$ cat src/rtl/serial_adder_if.sv
// Start/busy/done bus between a controlling FSM and the bit-serial adder.
interface serial_adder_if #(parameter int N = 4);
  logic         start;
  logic [N-1:0] a;
  logic [N-1:0] b;
  logic         cin;
  logic         busy;
  logic         done;
  logic [N-1:0] s;
  logic         cout;

  // Controller side: requests an addition and observes the result.
  modport master (output start, a, b, cin, input busy, done, s, cout);
  // Adder side.
  modport slave  (input start, a, b, cin, output busy, done, s, cout);
endinterface

$ cat src/rtl/serial_adder.sv
// Bit-serial N-bit adder: one full-adder cell plus a carry flop, LSB first.
//
// Handshake: start is sampled on each rising edge and is accepted only when
// the block is idle or presenting a result (busy=0). a/b/cin are captured on
// the accepting edge and ignored otherwise. busy is high for exactly N cycles
// while bits resolve; done then pulses for one cycle with s/cout valid. s/cout
// hold their last result until the next completion. Holding start high during
// the done cycle starts the next addition immediately (one result per N+1
// cycles). start while busy is dropped, never queued.
module serial_adder #(
  parameter int N = 4
) (
  input  logic               clk,
  input  logic               rst_n,
  serial_adder_if.slave      bus,
  output logic [1:0]         dbg_state
);

  localparam int CW = (N > 1) ? $clog2(N) : 1;

  typedef enum logic [1:0] {
    IDLE = 2'd0,
    RUN  = 2'd1,
    DONE = 2'd2
  } state_t;

  state_t          state;
  state_t          state_nxt;
  logic            accept;
  logic            step;
  logic            last;

  logic [N-1:0]    a_sr;
  logic [N-1:0]    b_sr;
  logic [N-1:0]    s_sr;
  logic            c;
  logic [CW-1:0]   cnt;
  logic [N-1:0]    s_q;
  logic            cout_q;
  logic            busy_q;
  logic            done_q;

  logic            x;
  logic            c_nxt;

  // Single full-adder cell working on the current LSBs.
  assign x     = a_sr[0] ^ b_sr[0] ^ c;
  assign c_nxt = (a_sr[0] & b_sr[0]) | (c & (a_sr[0] ^ b_sr[0]));
  assign last  = (cnt == CW'(N - 1));

  // Next-state and control strobes.
  always_comb begin
    state_nxt = state;
    accept    = 1'b0;
    step      = 1'b0;
    case (state)
      IDLE: begin
        if (bus.start) begin
          accept    = 1'b1;
          state_nxt = RUN;
        end
      end
      RUN: begin
        step = 1'b1;
        if (last) state_nxt = DONE;
      end
      DONE: begin
        if (bus.start) begin
          accept    = 1'b1;
          state_nxt = RUN;
        end else begin
          state_nxt = IDLE;
        end
      end
      default: state_nxt = IDLE;
    endcase
  end

  // State register; busy/done are registered from the next state so they
  // leave the block straight from flops.
  always_ff @(posedge clk or negedge rst_n) begin
    if (!rst_n) begin
      state  <= IDLE;
      busy_q <= 1'b0;
      done_q <= 1'b0;
    end else begin
      state  <= state_nxt;
      busy_q <= (state_nxt == RUN);
      done_q <= (state_nxt == DONE);
    end
  end

  // Operand capture, bit-serial datapath and result registers.
  always_ff @(posedge clk or negedge rst_n) begin
    if (!rst_n) begin
      a_sr   <= '0;
      b_sr   <= '0;
      s_sr   <= '0;
      c      <= 1'b0;
      cnt    <= '0;
      s_q    <= '0;
      cout_q <= 1'b0;
    end else if (accept) begin
      a_sr <= bus.a;
      b_sr <= bus.b;
      s_sr <= '0;
      c    <= bus.cin;
      cnt  <= '0;
    end else if (step) begin
      a_sr <= a_sr >> 1;
      b_sr <= b_sr >> 1;
      s_sr <= {x, s_sr[N-1:1]};
      c    <= c_nxt;
      cnt  <= cnt + 1'b1;
      // The Nth bit: publish the completed sum including this edge's bit.
      if (last) begin
        s_q    <= {x, s_sr[N-1:1]};
        cout_q <= c_nxt;
      end
    end
  end

  assign bus.busy  = busy_q;
  assign bus.done  = done_q;
  assign bus.s     = s_q;
  assign bus.cout  = cout_q;
  assign dbg_state = state;

endmodule

$ cat src/flat_wrapper.sv
// flat-port wrapper written by rule: the top's interface ports become plain ports
module serial_adder_flat 
#(
  parameter int N = 4
)
  (clk, rst_n, dbg_state, bus_start, bus_a, bus_b, bus_cin, bus_busy, bus_done, bus_s, bus_cout);
  serial_adder_if #(.N(N)) bus_i ();
  input  logic clk;
  input  logic rst_n;
  output logic [1:0] dbg_state;
  input wire logic [$bits(bus_i.start)-1:0] bus_start;
  input wire logic [$bits(bus_i.a)-1:0] bus_a;
  input wire logic [$bits(bus_i.b)-1:0] bus_b;
  input wire logic [$bits(bus_i.cin)-1:0] bus_cin;
  output wire logic [$bits(bus_i.busy)-1:0] bus_busy;
  output wire logic [$bits(bus_i.done)-1:0] bus_done;
  output wire logic [$bits(bus_i.s)-1:0] bus_s;
  output wire logic [$bits(bus_i.cout)-1:0] bus_cout;
  assign bus_i.start = bus_start;
  assign bus_i.a = bus_a;
  assign bus_i.b = bus_b;
  assign bus_i.cin = bus_cin;
  assign bus_busy = bus_i.busy;
  assign bus_done = bus_i.done;
  assign bus_s = bus_i.s;
  assign bus_cout = bus_i.cout;
  serial_adder #(.N(N)) u_core (.clk(clk), .rst_n(rst_n), .bus(bus_i), .dbg_state(dbg_state));
endmodule
$ cat config.mk
export PLATFORM = asap7
export DESIGN_NAME = serial_adder_flat
export DESIGN_NICKNAME = d
export VERILOG_FILES = /design/src/rtl/serial_adder_if.sv /design/src/rtl/serial_adder.sv /design/src/flat_wrapper.sv
export SDC_FILE = /design/constraint.sdc
export NUM_CORES = 1
export LEC_CHECK = 0
export ABC_CLOCK_PERIOD_IN_PS = 160
export BUFFER_PORTS_ARGS = -buffer_cell BUFx2_ASAP7_75t_R
export CAP_MARGIN = 10
export CORE_MARGIN = 0.5
export CORE_UTILIZATION = 54
export CORNER = BC
export CTS_CLUSTER_DIAMETER = 8
export DETAILED_ROUTE_END_ITERATION = 16
export GPL_TIMING_DRIVEN = 0
export MAX_ROUTING_LAYER = M5
export PLACE_DENSITY = 0.88
export RECOVER_POWER = 25
export SYNTH_ARGS = -nofsm -noshare
export SYNTH_HDL_FRONTEND = slang
export SYNTH_SLANG_ARGS = --single-unit
$ cat constraint.sdc
# times in ps, capacitances in fF
create_clock -name clk -period 160 [get_ports clk]
set_input_delay 8 -clock clk [delete_from_list [all_inputs] [get_ports clk]]
set_output_delay 8 -clock clk [all_outputs]
set_load 2 [all_outputs]
* Word-level counts from Yosys, hierarchy flattened
Cells that the tools add are included. Widths: inputs -> output; s select.
Operators by class: add/sub/neg operators 1, eq/ne operators 5, multiplexer cells 17, bitwise logic cells 6, reductions and logical operators 4
Operators with widths (number):
- $mux 4 | 6
- $mux 2 | 4
- $eq 2x2->1 const B | 3
- $mux 1 | 6
- $pmux 2 s3 | 1
- $eq 2x1->1 const B | 2
- $reduce_and 3->1 | 1
- $add 2x1->2 const B | 1
- $and 1x1->1 | 2
- $logic_not 2->1 | 1
- $reduce_bool 2->1 | 1
- $reduce_or 2->1 | 1
- $xor 1x1->1 | 2
- $not 1->1 | 1
- $or 1x1->1 | 1
Storage, ports and cells: bits in registers 24, input bits 12, output and inout port bits 9, word-level logic and storage cells 43

* Logic depth before layout (Yosys ltp)
Gate-level depths: netlist of run 1.
word-level depth 5, depth in mapped cells 5, depth with buffers taken out 5

* Worst setup path before layout of run 1
No wires, ideal clock.
path type reg2reg, start point register u_core.b_sr[0], end point register u_core.s_q[3] (netlist: u_core.bus.s[3]), library setup time 15.0 ps, data arrival time 120.4 ps, data required time 145.0 ps, setup slack 24.6 ps, stages on the path, launching flop included 5, buffers on the path 0, path through DFFASRHQNx1 > INVx1 > FAx1 > AND4x1 > AOI21x1
Between the ends: cells in the longest elaborated chain, start to end 2
RTL lines:
- start: declaration | line serial_adder.sv:34 | logic [N-1:0] b_sr;
- start signal: assignment | line serial_adder.sv:105 | b_sr <= bus.b;
- start signal: assignment | line serial_adder.sv:111 | b_sr <= b_sr >> 1;
- $xor 1x1->1 (2 in a row) | line serial_adder.sv:47 | assign x = a_sr[0] ^ b_sr[0] ^ c;
- end signal: assignment | line serial_adder.sv:117 | s_q <= {x, s_sr[N-1:1]};
- end: declaration | line serial_adder.sv:38 | logic [N-1:0] s_q;
No other way between the ends. A chain may end at the register's enable or synchronous reset.

==> reports/qor.yml, run 1 <==
post-route-drc-count: 0
rsz0062_at_grt: "no"
drive_gt1_share_pct: 34.4
startpoint_type: "flop"
hp-class: "input pin to async pin"
synth.lib_cells_used.distinct: 23
synth_area_um2: 14.9
fp.coreArea_um2: 26.6
leakage_nw: 8.73
finalSetupViolations: 0
relSlewSlack_pct: 78.9
die-area_um2: 39.2
drt_iter0_drc: 36
required_ps: 152
final_cell_count_no_fill: 192
grt_pass1_wl_um: 442
yosysWarnings: 1
number_of_clock_sinks_seen_by_cts: 21
drtAntennaViolNets: 0
fin_setup_tns_ps: 0
vdd_drop_max_mv: 25.0
clkTransAtPathRegs_ps: 26
area.growth.synth_to_final_pct: 32.0
globalplace.congestion: 0.506
ctsRootBufferMaster: "BUFx2"
cellPowerDensity_nw_per_um2: 51300
fin_skew_ps: 2.84
die_height_um: 6.26
tritoncts: "done"
design_area_um2: 19.7
maximum_buffer_depth_of_the_clock_tree: 2
width_of_the_die_um: 6.26
worst_ep_arrival_time_ps: 145
m2Wirelength_um: 86
r2r_cells: 5
finish.net_count: 168
slew_violations: 0
synth-seq-area-share_pct: 53.3
initial_core_util_pct: 56.2
dpl.hpwl_um: 177
finalHoldViolCount: 0
vias_per_cell: 5.96
rows: 19
post-synth-top-area-cell: "DFFASRHQNx1"
synth_largest_type_area_fraction_pct: 53.3
routed_wl_m4_um: 27
insertion_delay_ps: 35
status: "finished, final reports clean"
placed_cells: 175
placed_cell_area_um2: 18.4
synth_area_per_cell_um2: 0.154
io-pin-count: 21
postRouteWirelength_um: 260
largest_net_degree_at_the_start_of_global_routing: 22
yosys_register_bits: 21
grt_remaining_overflow: 0
cts_made_buffers: 3
critPathMaxFanout: 19
detail_route.first_pass.iterations: 2
layout_min_cycle_time_ps: 153
via_count_of_the_first_global_routing_pass: 1058
critical_path.endpoint_type: "primary output"
route.m3.wl_um: 133
grtUsageTotal_pct: 12.8
finalPower_mw: 1.01
cap_violations: 0
place.port_buffers: 20
avg_wl_per_cell_um: 1.35
cts-htree-levels: 1
num_antenna_cells: 0
maxClockFrequency_mhz: 6540
tightest_slew_ps: 67.4
detailroute.via_count: 1145
fin_crit_sh_pct: 95.5
cts_resized: 0
critPathKind: "flop to primary output"
post_synth_main_area_contributors: "DFFASRHQNx1 53%, AO32x1 6.2%, INVx1 5.6%"
synthesis.instances: 97
-- worst max-delay path: stages, from the launching register on --
cell and delay (ps):
DFFASRHQNx1 46, BUFx6f 16, INVx4 12, BUFx2 17
BUFx2 14
-- kinds of logic after synthesis --
kind of cell,Yosys count,synth area share (%)
flops,21,53.3
simple gates,15,9.85
fa+ha+maj,1,1.37
buf+inv,28,12.2
compound gates,31,23.0
other cells,1,0.293
-- power breakdown --
group          switching [mW]  internal [mW]
combinational           0.273          0.234
sequential             0.0623          0.315
clock                  0.0604         0.0678
total                   0.396          0.617
-- synthesized netlist by cell type, drive strengths merged --
library cell  count
BUF               7
AO32              8
AO21             10
FA                1
NAND2             2
AND2              2
AOI21             6
OAI22             4
OR4               1
OA211             2
OR3               1
OA21              1
DFFASRHQN        21
AND4              6
TIEHI             1
AND3              1
INV              21
NOR2              2
-- state kept, by name, indices dropped and copies added, names as in the netlist --
signal,cells
u_core.s_sr,3
u_core.bus.busy,1
u_core.cnt,2
u_core.bus.cout,1
u_core.bus.s,4
u_core.c,1
u_core.b_sr,4
u_core.a_sr,4
u_core.bus.done,1
-- through the flow --
step	util, %	worst slack, ps	hold WS [ps]
floorplan	-	24.6	-8.90
global placement	69.1	13.3	18.3
detailed placement	69.1	14.9	18.3
CTS	74.7	1.43	1.78
global route	74.2	2.41	1.52
finish	74.2	7.14	0.847
-- placed cells by master, fill, tap and decap left out --
master / synthesis / layout
NOR2x1: 1 / 1
FAx1: 1 / 1
AND4x1: 6 / 6
BUFx3: 1 / 2
INVx1: 19 / 19
INVx4: 2 / 2
TIEHIx1: 1 / 21
DFFASRHQNx1: 21 / 21
NOR2x2: 1 / 1
OA211x2: 2 / 2
NAND2x1: 2 / 2
AND3x1: 1 / 1
OA21x2: 1 / 1
AND2x2: 2 / 2
OR3x1: 1 / 1
BUFx6f: 4 / 3
AO21x1: 9 / 9
BUFx2: 2 / 38
AOI21x1: 6 / 6
BUFx12: 0 / 1
AO32x1: 8 / 8
OR4x1: 1 / 1
AO21x2: 1 / 1
OAI22x1: 4 / 4
-- metal layers --
metal	global-route usage, %	share of wire, %
M7	-	0
M6	-	0
M5	4.30	4.6
M4	2.44	10
M3	20.5	51
M2	20.8	33
-- final timing paths --
check,start,endpoint,slack [ps]
max,u_core.bus.busy$_DFF_PN0_,dbg_state[0],7
min,rst_n,u_core.b_sr[2]$_DFFE_PN0P_,0.8
max reg2reg,u_core.bus.busy$_DFF_PN0_,u_core.bus.s[3]$_DFFE_PN0P_,10
min reg2reg,u_core.s_sr[1]$_DFFE_PN0P_,u_core.s_sr[1]$_DFFE_PN0P_,39
max in group asynchronous,rst_n,u_core.bus.s[1]$_DFFE_PN0P_,144
min in group clk,bus_start,u_core.a_sr[3]$_DFFE_PN0P_,3
-- final cells by class --
class / count / area, um2
flip-flops and latches: 21 / 7.96
fillers: 131 / 6.87
multi-input cells: 47 / 5.12
repair buffers: 34 / 2.49
well taps: 38 / 1.11
inverters: 21 / 1.01
tie cells: 21 / 0.919
plain buffers: 6 / 0.671
clock buffers: 4 / 0.452
-- repair_timing --
| item | 4_1_cts | 5_1_grt |
|---|---|---|
| endpoints found under the setup margin | 1 | 1 |
| setup buffers | 1 | 0 |
| endpoints found under the hold margin | 30 | 0 |
| hold buffers | 13 | 0 |
(Power assumes the default switching activity.)
==> inputs of run 2 (changes only) <==
--- a/config.mk
+++ b/config.mk
@@ -5,17 +5,16 @@
 export SDC_FILE = /design/constraint.sdc
 export NUM_CORES = 1
 export LEC_CHECK = 0
-export ABC_CLOCK_PERIOD_IN_PS = 160
+export ABC_CLOCK_PERIOD_IN_PS = 120
 export BUFFER_PORTS_ARGS = -buffer_cell BUFx2_ASAP7_75t_R
 export CAP_MARGIN = 10
-export CORE_MARGIN = 0.5
-export CORE_UTILIZATION = 54
+export CORE_UTILIZATION = 49
 export CORNER = BC
 export CTS_CLUSTER_DIAMETER = 8
 export DETAILED_ROUTE_END_ITERATION = 16
 export GPL_TIMING_DRIVEN = 0
 export MAX_ROUTING_LAYER = M5
-export PLACE_DENSITY = 0.88
+export PLACE_DENSITY = 0.84
 export RECOVER_POWER = 25
 export SYNTH_ARGS = -nofsm -noshare
 export SYNTH_HDL_FRONTEND = slang
==> constraint.sdc (replaced) <==
# times in ps, capacitances in fF
create_clock -name clk -period 120 [get_ports clk]
set_input_delay 6 -clock clk [delete_from_list [all_inputs] [get_ports clk]]
set_output_delay 6 -clock clk [all_outputs]
set_load 2 [all_outputs]
==> run 2 against run 1 <==
Against the previous run:
- the run now ends with negative setup slack unresolved
- combinational power grew 91%
- clock power grew 36%
- total power grew 62%
- largest power group unchanged
- clock-buffer cell count is the same
- hold slack gained 2.1 ps
- core utilization grew 0.57 points
- non-clock buffer count grew 12
==> reports/qor.yml, run 2 (synthesis results as in run 1) <==
fin_crit_sh_pct: 123
leakage_nw: 11.1  # +27%
dpl.hpwl_um: 197  # +11%
cap_violations: 0  # unchanged
finalSetupViolations: 25  # +25
tritoncts: "done"
avg_wl_per_cell_um: 1.61  # +19%
critPathKind: "flop to primary output"
detailroute.via_count: 1265  # +10%
maxClockFrequency_mhz: 6790
worst_ep_arrival_time_ps: 141  # -4 ps
post-route-drc-count: 0  # unchanged
layer_carrying_the_most_global_route_usage: "M2"
relSlewSlack_pct: 78.0  # -0.91 points
cellPowerDensity_nw_per_um2: 74700  # +46%
critPathSlowestCell: "DFFASRHQNx1"
finalWorstSetupSlack_ps: -27.2  # -34.4 ps
rows: 20  # +1
slew_violations: 0  # unchanged
critPathMaxFanout: 3  # -16
grt_use_m3_pct: 14.9  # -5.6 points
finish.net_count: 181  # +7.7%
grt_pass1_wl_um: 528  # +19%
fp.coreArea_um2: 29.5  # +11%
drive_gt1_share_pct: 41.9  # +7.5 points
fin_skew_ps: 3.89  # +1.05 ps
required_ps: 114  # -38 ps
vdd_drop_max_mv: 36.8  # +47%
path_common_cell: "BUFx6f"
worst-path-buf-inv: 5  # +1
postRouteWirelength_um: 333  # +28%
drt_iter0_drc: 60  # +67%
share_of_the_core_filled_with_cells_pct: 74.8  # +0.57 points
startpoint_type: "flop"
hp-class: "input pin to flop"
width_of_the_die_um: 7.52  # +20%
fin_setup_tns_ps: -522  # -522 ps
cp_top_family: "buffers and inverters"
number_of_clock_sinks_seen_by_cts: 21  # unchanged
vias_per_cell: 6.11  # +2.5%
status: "finished with violations"
gr-usage-m4_pct: 1.58  # -0.86 points
rrSetupSlack_ps: -27  # -37 ps
insertion_delay_ps: 36  # about the same
tightest_slew_ps: 70.3  # +2.91 ps
maximum_buffer_depth_of_the_clock_tree: 2  # unchanged
critical_path.endpoint_type: "primary output"
via_count_of_the_first_global_routing_pass: 1094  # +3.4%
die_height_um: 7.52  # +20%
initial_core_util_pct: 50.7  # -5.5 points
cts_made_buffers: 3  # unchanged
ctsRootBufferMaster: "BUFx2"
critical_path.cell_chain: "BUFx6f > INVx6 > BUFx12f > BUFx6f > BUFx6f"
globalplace.congestion: 0.532  # +5.2%
drtAntennaViolNets: 0  # unchanged
num_antenna_cells: 0  # unchanged
grtUsageTotal_pct: 9.53  # -3.2 points
crit_path_max_incr_delay_ps: 47  # about the same
clkTransAtPathRegs_ps: 28  # +2 ps
die-area_um2: 56.6  # +44%
failed_checks: "negative setup slack"
rsz0062_at_grt: "yes"
area.growth.synth_to_final_pct: 47.3
place.port_buffers: 20  # unchanged
leading_cell_type_in_the_layout_fill_and_taps_excluded: "BUFx2"
cts-htree-levels: 1  # unchanged
most-common-layout-cells: "34 x BUFx2, 21 x DFFASRHQNx1, 21 x TIEHIx1"
largest_net_degree_at_the_start_of_global_routing: 22  # unchanged
finalHoldViolCount: 0  # unchanged
use_m2_pct: 16.5  # -4.3 points
io-pin-count: 21  # unchanged
grt_remaining_overflow: 0  # unchanged
detail_route.first_pass.iterations: 3  # +1
layout_min_cycle_time_ps: 147
-- run 2: final cells by class --
type,instances,area [um2]
flip-flops and latches,21,7.96
inverters,21,1.09
tie cells,21,0.919
repair buffers,45,3.98
fillers,128,7.44
multi-input cells,48,5.34
plain buffers,7,1.11
clock buffers,4,0.452
well taps,40,1.17
-- run 2: worst min-delay path: cells and delay by family --
family                 cells  cell delay [ps]
buffers and inverters      2               26
AOI/OAI and AO/OA          1               19
-- run 2: report_power, final --
| group | switching, mW | internal, mW | leakage (nW) |
|---|---|---|---|
| Clock | 0.0838 | 0.0904 | 0.359 |
| Sequential | 0.0844 | 0.420 | 2.36 |
| Combinational | 0.439 | 0.526 | 8.39 |
-- run 2: what timing repair did --
item                                    in CTS  in global routing
hold buffers                                14                  0
pin swaps                                    7                  6
endpoints found under the setup margin      25                 26
hold endpoints to repair                    30                  0
setup buffers                                8                  3
resized for setup                           19                  2
gates cloned                                 1                  0
-- run 2: metrics by stage --
stage,area [um2],instances,hold slack [ps],setup WS [ps],total power [mW]
floorplan,16.2,117,-10.9,-13.9,1.09
global placement,18.8,177,16.4,-23.6,1.21
detailed placement,18.8,177,16.7,-29.6,1.22
CTS,21.7,204,1.95,-25.9,1.57
global route,22.0,207,2.34,-30.4,1.69
finish,22.0,207,2.94,-27.2,1.64
-- run 2: final timing paths --
check,start,end,cells after the start
min reg2reg,u_core.s_sr[1]$_DFFE_PN0P_,u_core.s_sr[1]$_DFFE_PN0P_,1
max,u_core.bus.busy$_DFF_PN0_,dbg_state[0],5
max reg2reg,u_core.bus.busy$_DFF_PN0_,u_core.bus.cout$_DFFE_PN0P_,5
max in group asynchronous,rst_n,u_core.c$_DFFE_PN0P_,4
min in group asynchronous,rst_n,u_core.b_sr[0]$_DFFE_PN0P_,4
min,bus_start,u_core.b_sr[3]$_DFFE_PN0P_,3
-- run 2: per-layer routing --
layer | vias to the layer above | routed length, um
M7 | - | 0
M6 | 0 | 0
M5 | 0 | 16
M4 | 26 | 37
M3 | 114 | 175
M2 | 676 | 103
M1 | 449 | -
==> inputs of run 3 (changes only) <==
--- a/config.mk
+++ b/config.mk
@@ -14,7 +14,7 @@
 export DETAILED_ROUTE_END_ITERATION = 16
 export GPL_TIMING_DRIVEN = 0
 export MAX_ROUTING_LAYER = M5
-export PLACE_DENSITY = 0.84
+export PLACE_DENSITY = 0.75
 export RECOVER_POWER = 25
 export SYNTH_ARGS = -nofsm -noshare
 export SYNTH_HDL_FRONTEND = slang
==> run 3 against run 2 <==
Against the previous run:
- the flow finishes with violations (negative hold slack, negative setup slack)
- design area shrank 2.7%
- die area is the same
- total power shrank 7.6%
- register-to-register slack is essentially flat
- setup slack is essentially flat
- critical path depth is the same
- combinational power shrank 7.6%
- critical endpoint is now u_core.bus.cout$_DFFE_PN0P_
- sequential power is essentially flat
- clock skew shrank 0.10 ps
- sequential cell count is the same
- highest routed layer unchanged
==> reports/qor.yml, run 3 (synthesis results as in run 1) <==
critical_path.endpoint_type: "flop"
hp-class: "input pin to async pin"
detail_route.first_pass.iterations: 2  # -1
rows: 20  # unchanged
power.internal_mw: 0.942  # -9.1%
slew_violations: 0  # unchanged
part_of_the_power_in_combinational_logic_pct: 58.8  # about the same
m2Wirelength_um: 100  # -2.9%
num_antenna_cells: 0  # unchanged
power_switching_share_pct: 38.0  # +1.1 points
share_of_the_core_filled_with_cells_pct: 72.7  # -2.0 points
finalSetupViolations: 25  # unchanged
avg_wl_per_cell_um: 1.46  # -9.2%
leading_cell_type_in_the_layout_fill_and_taps_excluded: "BUFx2"
place.port_buffers: 20  # unchanged
fin_skew_ps: 3.78  # -0.104 ps
via_count_of_the_first_global_routing_pass: 1168  # +6.8%
clkTransAtPathRegs_ps: 27  # -2 ps
area.growth.synth_to_final_pct: 43.3
globalplace.congestion: 0.508  # -4.6%
insertion_delay_ps: 35  # about the same
grtUsageTotal_pct: 8.73  # -0.80 points
post-route-drc-count: 0  # unchanged
cellPowerDensity_nw_per_um2: 71000  # -5.0%
maximum_buffer_depth_of_the_clock_tree: 2  # unchanged
topRoutingLayerUsed: "M5"
io-pin-count: 21  # unchanged
fin_crit_sh_pct: 123  # about the same
required_ps: 144  # +30 ps
cap_violations: 0  # unchanged
tightest_slew_ps: 67.9  # -2.39 ps
placed_cells: 177  # unchanged
power_frac_clock_pct: 8.1  # -2.5 points
width_of_the_die_um: 7.52  # unchanged
most-common-layout-cells: "33 x BUFx2, 21 x DFFASRHQNx1, 21 x TIEHIx1"
startpoint_type: "flop"
setup_ws_pre_cts_ps: -24.6  # +4.93 ps
vias_per_cell: 5.76  # -5.7%
cts-htree-levels: 1  # unchanged
vdd_drop_max_mv: 38.9  # +5.6%
design_area_um2: 21.4  # -2.7%
finalHoldViolCount: 1  # +1
postRouteWirelength_um: 295  # -11%
dpl.hpwl_um: 196  # -0.51%
worst_ep_arrival_time_ps: 171  # +30 ps
failed_checks: "negative hold slack, negative setup slack"
placed_cell_area_um2: 18.8  # unchanged
relSlewSlack_pct: 78.8  # +0.75 points
grt_pass1_wl_um: 496  # -6.1%
drtAntennaViolNets: 0  # unchanged
routed_wl_m4_um: 27  # -27%
die_height_um: 7.52  # unchanged
die-area_um2: 56.6  # unchanged
layout_min_cycle_time_ps: 147  # +0.0339 ps
drt_iter0_drc: 34  # -43%
leakage_nw: 10.6  # -4.4%
maxClockFrequency_mhz: 6790  # about the same
cts_made_buffers: 3  # unchanged
critPathMaxFanout: 6  # +3
status: "finished with violations"
finalHoldWorstSlack_ps: -0.121  # -3.06 ps
drive_gt1_share_pct: 40.1  # -1.8 points
finish.net_count: 176  # -2.8%
finalPower_mw: 1.52  # -7.6%
seq_power_share_pct: 33.2  # +2.5 points
grt_remaining_overflow: 0  # unchanged
rrSetupSlack_ps: -27  # about the same
largest_net_degree_at_the_start_of_global_routing: 22  # unchanged
ctsRootBufferMaster: "BUFx2"
detailroute.via_count: 1164  # -8.0%
final_cell_count_no_fill: 202  # -2.4%
fp.coreArea_um2: 29.5  # unchanged
power.switching_mw: 0.578  # -4.9%
fin_setup_tns_ps: -493  # +28.8 ps
rsz0062_at_grt: "yes"
route.m3.wl_um: 143  # -18%
critPathKind: "flop to flop"
finalWorstSetupSlack_ps: -27.3  # -0.0339 ps
tritoncts: "done"
initial_core_util_pct: 50.7  # unchanged
number_of_clock_sinks_seen_by_cts: 21  # unchanged
==> run 3: power groups by stage <==
| stage | registers (mW) | clock network [mW] | logic, mW |
|---|---|---|---|
| after floorplan | 0.506 | 0 | 0.586 |
| after global placement | 0.511 | 0 | 0.697 |
| after detailed placement | 0.514 | 0 | 0.706 |
| after CTS | 0.506 | 0.124 | 0.880 |
| after global routing | 0.512 | 0.130 | 0.925 |
| final | 0.504 | 0.122 | 0.893 |
==> run 3: worst paths after layout <==
check                                           startpoint                          end  depth (start not counted)
worst max-delay path             u_core.bus.busy$_DFF_PN0_  u_core.bus.cout$_DFFE_PN0P_                          5
worst min-delay path                                 rst_n  u_core.bus.s[2]$_DFFE_PN0P_                          3
worst max register to register   u_core.bus.busy$_DFF_PN0_  u_core.bus.cout$_DFFE_PN0P_                          5
worst min register to register  u_core.s_sr[1]$_DFFE_PN0P_   u_core.s_sr[1]$_DFFE_PN0P_                          1
max in group asynchronous                            rst_n    u_core.cnt[0]$_DFFE_PN0P_                          3
min in group clk                                 bus_start   u_core.a_sr[3]$_DFFE_PN0P_                          3
==> run 3: critical path, cell delays in order (launching register included) <==
cell	delay (ps)
DFFASRHQNx1	46
BUFx6f	18
BUFx12f	14
OR4x1	29
BUFx6f	17
AOI21x1	9
==> run 3: layout make-up <==
class	count	area, um2
Fill cell	149	8.03
Sequential cell	21	7.96
Multi-Input combinational cell	47	5.23
Timing Repair Buffer	41	3.65
Tap cell	40	1.17
Buffer	7	1.11
Inverter	21	1.09
Tie cell	21	0.919
Clock buffer	4	0.292
==> run 3: repair_timing <==
| item | 4_1_cts | 5_1_grt |
|---|---|---|
| gates cloned | 1 | 0 |
| hold buffers | 13 | 0 |
| endpoints found under the hold margin | 30 | 0 |
| setup buffers | 7 | 0 |
| pin swaps | 10 | 2 |
| gates resized for setup | 18 | 3 |
| endpoints found under the setup margin | 25 | 25 |
==> run 3: routing by layer <==
metal / global-route usage [%] / up-vias
M4: 1.80 / 20
M7: - / -
M6: - / 0
M1: - / 437
M3: 13.2 / 80
M5: 3.60 / 0
M2: 14.4 / 627
